$ cat config.mk
export PLATFORM = asap7
export DESIGN_NAME = branch_resolve_ctrl
export DESIGN_NICKNAME = d
export VERILOG_FILES = /design/src/rtl/branch_pkg.sv /design/src/rtl/branch_resolve_ctrl_branchcomp.sv /design/src/rtl/branch_resolve_ctrl.sv
export SDC_FILE = /design/constraint.sdc
export NUM_CORES = 1
export LEC_CHECK = 0
export BUFFER_PORTS_ARGS = -buffer_cell BUFx2_ASAP7_75t_R
export CORE_UTILIZATION = 33
export CORNER = TC
export CTS_BUF_LIST = BUFx8_ASAP7_75t_R
export CTS_CLUSTER_DIAMETER = 50
export DETAILED_ROUTE_END_ITERATION = 6
export GPL_ROUTABILITY_DRIVEN = 0
export GPL_TIMING_DRIVEN = 0
export PLACE_DENSITY = 0.65
export SLEW_MARGIN = 20
export SYNTH_ARGS = -nofsm -noshare
export SYNTH_HDL_FRONTEND = slang
export SYNTH_SLANG_ARGS = --single-unit
$ cat constraint.sdc
# times in ps, capacitances in fF
create_clock -name clk -period 520 [get_ports clk]
set_input_delay 104 -clock clk [delete_from_list [all_inputs] [get_ports clk]]
set_output_delay 104 -clock clk [all_outputs]
set_load 2 [all_outputs]
$ cat src/rtl/branch_pkg.sv
// Shared definitions for the branch resolution controller: RV32I branch
// funct3 encodings, controller state encoding and the BHT counter type.
package branch_pkg;

    // RV32I conditional branch funct3 encodings
    localparam logic [2:0] BEQ  = 3'b000;
    localparam logic [2:0] BNE  = 3'b001;
    localparam logic [2:0] BLT  = 3'b100;
    localparam logic [2:0] BGE  = 3'b101;
    localparam logic [2:0] BLTU = 3'b110;
    localparam logic [2:0] BGEU = 3'b111;

    // Controller states
    typedef enum logic [1:0] {
        IDLE     = 2'd0,
        EVAL     = 2'd1,
        REDIRECT = 2'd2
    } state_e;

    // Two-bit saturating branch history counter; MSB is the prediction
    typedef logic [1:0] bht_ctr_t;

    localparam bht_ctr_t BHT_RESET = 2'b01;
    localparam bht_ctr_t BHT_MAX   = 2'b11;
    localparam bht_ctr_t BHT_MIN   = 2'b00;

    // funct3 values 010 and 011 are not branch encodings
    function automatic logic isIllegalFunct3(input logic [2:0] f3);
        return (f3 == 3'b010) || (f3 == 3'b011);
    endfunction

endpackage

$ cat src/rtl/branch_resolve_ctrl_branchcomp.sv
// branchComp: single-cycle branch condition evaluator. Produces BrTaken
// for the six RV32I conditional branches when Branch is asserted; any
// other funct3 evaluates as not taken.
module branchComp
    import branch_pkg::*;
(
    input  logic        Branch,
    input  logic [2:0]  funct3,
    input  logic [31:0] A,
    input  logic [31:0] B,
    output logic        BrTaken
);

    // Compare the operands according to the branch type
    always_comb begin
        BrTaken = 1'b0;
        if (Branch) begin
            case (funct3)
                BEQ:     BrTaken = (A == B);
                BNE:     BrTaken = (A != B);
                BLT:     BrTaken = ($signed(A) <  $signed(B));
                BGE:     BrTaken = ($signed(A) >= $signed(B));
                BLTU:    BrTaken = (A <  B);
                BGEU:    BrTaken = (A >= B);
                default: BrTaken = 1'b0;
            endcase
        end
    end

endmodule

$ cat src/rtl/branch_resolve_ctrl.sv
// branch_resolve_ctrl: accepts one conditional branch at a time, resolves
// it on registered operands via branchComp, trains a 2-bit BHT and raises
// a held redirect/flush toward fetch when the fetch prediction was wrong.
module branch_resolve_ctrl
    import branch_pkg::*;
#(
    parameter int BHT_IDX_W = 4,
    parameter int XLEN      = 32
) (
    input  logic            clk,
    input  logic            rst_n,
    input  logic            req_valid_i,
    output logic            req_ready_o,
    input  logic [XLEN-1:0] pc_i,
    input  logic [XLEN-1:0] imm_i,
    input  logic [XLEN-1:0] rs1_i,
    input  logic [XLEN-1:0] rs2_i,
    input  logic [2:0]      funct3_i,
    input  logic            pred_taken_i,
    input  logic [XLEN-1:0] pred_pc_i,
    output logic            pred_taken_o,
    output logic            resolved_valid_o,
    output logic            resolved_taken_o,
    output logic            illegal_o,
    output logic            redirect_valid_o,
    output logic [XLEN-1:0] redirect_pc_o,
    input  logic            redirect_ready_i,
    output logic            flush_o,
    output logic [XLEN-1:0] mispredict_cnt_o
);

    localparam int BHT_ENTRIES = 1 << BHT_IDX_W;

    state_e              state_q;
    logic [XLEN-1:0]     pc_q;
    logic [XLEN-1:0]     imm_q;
    logic [XLEN-1:0]     rs1_q;
    logic [XLEN-1:0]     rs2_q;
    logic [2:0]          funct3_q;
    logic                predTaken_q;
    logic [XLEN-1:0]     redirectPc_q;
    logic [XLEN-1:0]     mispredictCnt_q;
    bht_ctr_t            bht_q [BHT_ENTRIES];

    logic                inEval;
    logic                brTaken;
    logic                illegal;
    logic                mispredict;
    logic [XLEN-1:0]     target;
    logic [BHT_IDX_W-1:0] updIdx;
    logic [BHT_IDX_W-1:0] rdIdx;
    logic                unused_predPc;

    branchComp u_branchComp (
        .Branch  (1'b1),
        .funct3  (funct3_q),
        .A       (rs1_q),
        .B       (rs2_q),
        .BrTaken (brTaken)
    );

    // Resolution decode from the captured branch: legality, target, mispredict
    always_comb begin
        inEval     = (state_q == EVAL);
        illegal    = isIllegalFunct3(funct3_q);
        target     = brTaken ? (pc_q + imm_q) : (pc_q + 32'd4);
        mispredict = (brTaken != predTaken_q) && !illegal;
        updIdx     = pc_q[BHT_IDX_W+1:2];
        rdIdx      = pred_pc_i[BHT_IDX_W+1:2];
    end

    // Only the index bits of the fetch PC address the table
    assign unused_predPc = ^{pred_pc_i[XLEN-1:BHT_IDX_W+2], pred_pc_i[1:0]};

    // Controller FSM: capture on accept, resolve in EVAL, hold redirect until taken
    always_ff @(posedge clk) begin
        if (!rst_n) begin
            state_q         <= IDLE;
            pc_q            <= '0;
            imm_q           <= '0;
            rs1_q           <= '0;
            rs2_q           <= '0;
            funct3_q        <= '0;
            predTaken_q     <= 1'b0;
            redirectPc_q    <= '0;
            mispredictCnt_q <= '0;
        end else begin
            case (state_q)
                IDLE: begin
                    if (req_valid_i) begin
                        pc_q        <= pc_i;
                        imm_q       <= imm_i;
                        rs1_q       <= rs1_i;
                        rs2_q       <= rs2_i;
                        funct3_q    <= funct3_i;
                        predTaken_q <= pred_taken_i;
                        state_q     <= EVAL;
                    end
                end
                EVAL: begin
                    if (mispredict) begin
                        redirectPc_q <= target;
                        if (mispredictCnt_q != '1) begin
                            mispredictCnt_q <= mispredictCnt_q + 32'd1;
                        end
                        state_q <= REDIRECT;
                    end else begin
                        state_q <= IDLE;
                    end
                end
                REDIRECT: begin
                    if (redirect_ready_i) begin
                        state_q <= IDLE;
                    end
                end
                default: state_q <= IDLE;
            endcase
        end
    end

    // BHT training: legal branches move their counter toward the actual outcome
    always_ff @(posedge clk) begin
        if (!rst_n) begin
            for (int i = 0; i < BHT_ENTRIES; i++) begin
                bht_q[i] <= BHT_RESET;
            end
        end else if (inEval && !illegal) begin
            if (brTaken) begin
                if (bht_q[updIdx] != BHT_MAX) begin
                    bht_q[updIdx] <= bht_q[updIdx] + 2'd1;
                end
            end else begin
                if (bht_q[updIdx] != BHT_MIN) begin
                    bht_q[updIdx] <= bht_q[updIdx] - 2'd1;
                end
            end
        end
    end

    // Output decode; the resolve pulse is suppressed while reset is asserted
    always_comb begin
        req_ready_o      = rst_n && (state_q == IDLE);
        resolved_valid_o = rst_n && inEval;
        resolved_taken_o = rst_n && inEval && brTaken && !illegal;
        illegal_o        = rst_n && inEval && illegal;
        redirect_valid_o = (state_q == REDIRECT);
        flush_o          = (state_q == REDIRECT);
        redirect_pc_o    = redirectPc_q;
        mispredict_cnt_o = mispredictCnt_q;
        pred_taken_o     = bht_q[rdIdx][1];
    end

endmodule

==> flow_metrics.env <==
export IMPL_synth_fp_nets=1815
export IMPL_worstHoldPathCells=2
export IMPL_pin_count=239
export IMPL_outcome="complete, but fails checks"
export IMPL_final_max_slew_violation_count=0
export IMPL_cts_buffer_depth=3
export IMPL_post_route_period_util_pct=113.0
export IMPL_async_flop_share_pct=0
export IMPL_ys_seq_elements=234
export IMPL_nets=2111
export IMPL_grt_max_degree=15
export IMPL_clock_sinks=234
export IMPL_ys_top_cells_by_area="DFFHQNx1 (33%), OA211x2 (12%), NAND2x1 (8.8%)"
export IMPL_hold_viol_final=0
export IMPL_timing_fmax_mhz=1702
export IMPL_power_total_mw=1.541
export IMPL_leakage_nw=232.4
export IMPL_drive_above_1_share_pct=51.48
export IMPL_grtUsageTotal_pct=8.573
export IMPL_powerDensity_nw_per_um2=6294
export IMPL_root_buffer="BUFx8"
export IMPL_path_clk_slew_ps=15
export IMPL_place_area_um2=228.1
export IMPL_rrSetupSlack_ps=-8
export IMPL_synth_warning_count=1
export IMPL_rows=92
export IMPL_drt_m2_wl_mm=2.155
export IMPL_rsz0062_at_grt="yes"
export IMPL_slew_headroom_pct=77.33
export IMPL_final_cell_area_um2=244.8
export IMPL_die_y_um=27.07
export IMPL_synth_area_um2=207.4
export IMPL_drt_total_wl_mm=5.478
export IMPL_m4_length_um=593
export IMPL_startpoint="rs2_q[29]$_SDFFE_PN0P_"
export IMPL_port_buffers=209
export IMPL_drc=0
export IMPL_synth_top_area_share_pct=32.89
export IMPL_clkLatencyLatePin_ps=88
export IMPL_layout_common_cells="BUFx2 (310), DFFHQNx1 (234), OA211x2 (223), NAND2x1 (205), INVx1 (152)"
export IMPL_hpwl_mm=4.250
export IMPL_multi_input_area_um2=125.7
export IMPL_r2r_start="rs2_q[29]$_SDFFE_PN0P_"
export IMPL_worstHoldPathType="input pin to flop"
export IMPL_yosysTopAreaCell="DFFHQNx1"
export IMPL_post_place_ws_ps=-79.15
export IMPL_fillers=3010
export IMPL_cts_tree="built"
export IMPL_viasPerCell=7.622
export IMPL_dr_pass1_iters=4
export IMPL_fin_setup_tns_ps=-121.6
export IMPL_r2r_end="bht_q[2][1]$_SDFFCE_PN0P_"
export IMPL_netlist_cell_type_count=37
export IMPL_fin_crit_ps=587.6
export IMPL_layout_commonest_cell="BUFx2"
export IMPL_core_area_um2=621.1
export IMPL_maxCapViolations=0
export IMPL_placedCellCount=2039
export IMPL_crit_arrival_ps=484
export IMPL_ys_flop_type="DFFHQNx1"
export IMPL_overflow=0
export IMPL_wl_per_cell_um=2.550
export IMPL_synthToLayoutAreaGrowth_pct=18.02
export IMPL_violations="setup timing"
export IMPL_postSynthCellCount=1646
export IMPL_hold_end="state_q[0]$_SDFFE_PN0P_"
export IMPL_grt_pass1_vias=14590
export IMPL_first_iter_violations=418
export IMPL_diodes=0
export IMPL_endpoint_kind="primary output"
export IMPL_critPathKind="flop to primary output"
export IMPL_fp_dieW_um=27.07
export IMPL_die_area_um2=732.9
export IMPL_wl_m3_mm=2.515
export IMPL_num_vias=16370
export IMPL_htreeDepth=1
export IMPL_cp_required_ps=416
export IMPL_seq_area_frac_synth_pct=32.89
export IMPL_syn_avg_cell_area_um2=0.1260
export IMPL_finalNonFillerCells=2148
export IMPL_cts_made_buffers=30
export IMPL_setup_violations=13
export IMPL_clock_skew_ps=6.884
export IMPL_layout_setup_ws_ps=-67.65
export IMPL_ant_nets=0
export IMPL_ir_drop_v=0.001899
export IMPL_grt_pass1_wl_mm=7.995
export IMPL_cp_start_kind="flop"
export IMPL_hp_start="req_valid_i"
export IMPL_start_util_pct=33.40
export IMPL_cp_max_fo=3
export IMPL_worst_pin_slew_ps=72.54
export IMPL_r2r_cells=14
export IMPL_register_area_um2=68.23
export IMPL_cts_hold_buf=0
==> cell families after synthesis <==
group	share of synthesized area (%)
and+or+nand+nor	22.76
adders and majority gates	2.123
buffers and inverters	7.338
xor gates and xnor gates	9.362
AOI/OAI and AO/OA	25.52
DFF	32.89
==> critical path: stages, from the launching register on <==
cell,delay [ps]
DFFHQNx1,57
XNOR2x2,35
AND4x1,38
AND4x1,39
AND5x1,43
OA211x2,33
OR4x1,23
AOI221x1,41
NAND2x2,26
BUFx6f,22
NAND2x2,8
INVx2,10
BUFx6f,17
==> sequential cells by signal (all words and copies together), names as in the netlist, 3 cells and up, named ones only <==
register / flops
bht_q: 32
pc_q: 32
redirect_pc_o: 32
funct3_q: 3
imm_q: 32
mispredict_cnt_o: 32
rs2_q: 32
rs1_q: 32
==> layout make-up <==
class | count | area share, %
buffer | 118 | 4.169
timing repair buffer | 264 | 8.504
tap | 184 | 2.192
sequential | 234 | 27.87
multi-input combinational | 1146 | 51.35
clock inverter | 12 | 0.2680
inverter | 148 | 2.650
clock buffer | 42 | 3.001
==> cell usage after synthesis (all sizes together), types with 43 or more instances <==
cell	n
NAND2	208
OR2	43
AO21	86
AND2	53
XNOR2	90
AND3	67
OR3	58
OA21	61
INV	148
OA211	221
BUF	120
DFFHQN	234
==> power breakdown <==
group / switching [mW] / internal (mW) / leakage (nW) / total (mW)
Clock: 0.201 / 0.276 / 10.6 / 0.478
Combinational: 0.211 / 0.237 / 170 / 0.448
Sequential: 0.0339 / 0.581 / 52.2 / 0.615
==> worst max path at each step <==
stage,endpoint,slack (ps),cells past startpoint
global route,resolved_taken_o,-85,12
detailed placement,resolved_taken_o,-79,12
floorplan,redirect_pc_o[31]$_SDFFE_PN0P_,-0.8,11
finish,resolved_taken_o,-68,12
CTS,resolved_taken_o,-73,12
global placement,resolved_taken_o,-78,12
==> per-stage QoR <==
step	hold WS (ps)	utilization (%)
finish	46.43	39.42
global route	41.41	39.42
CTS	42.14	38.63
detailed placement	56.18	36.72
global placement	55.89	36.72
floorplan	53.86	-
==> what timing repair did <==
item,in CTS,in global routing
setup endpoints to repair,92,81
pin swaps,18,34
setup buffers,32,17
cloned,1,7
resized for setup,39,56
==> layer usage <==
layer / GRT usage [%] / part of all wire [%]
M7: 0 / 0
M6: 0 / 0.037
M5: 2.196 / 3.9
M4: 2.656 / 11
M3: 16.59 / 46
M2: 20.39 / 39
No activity file was read; power rests on OpenSTA's default activity.
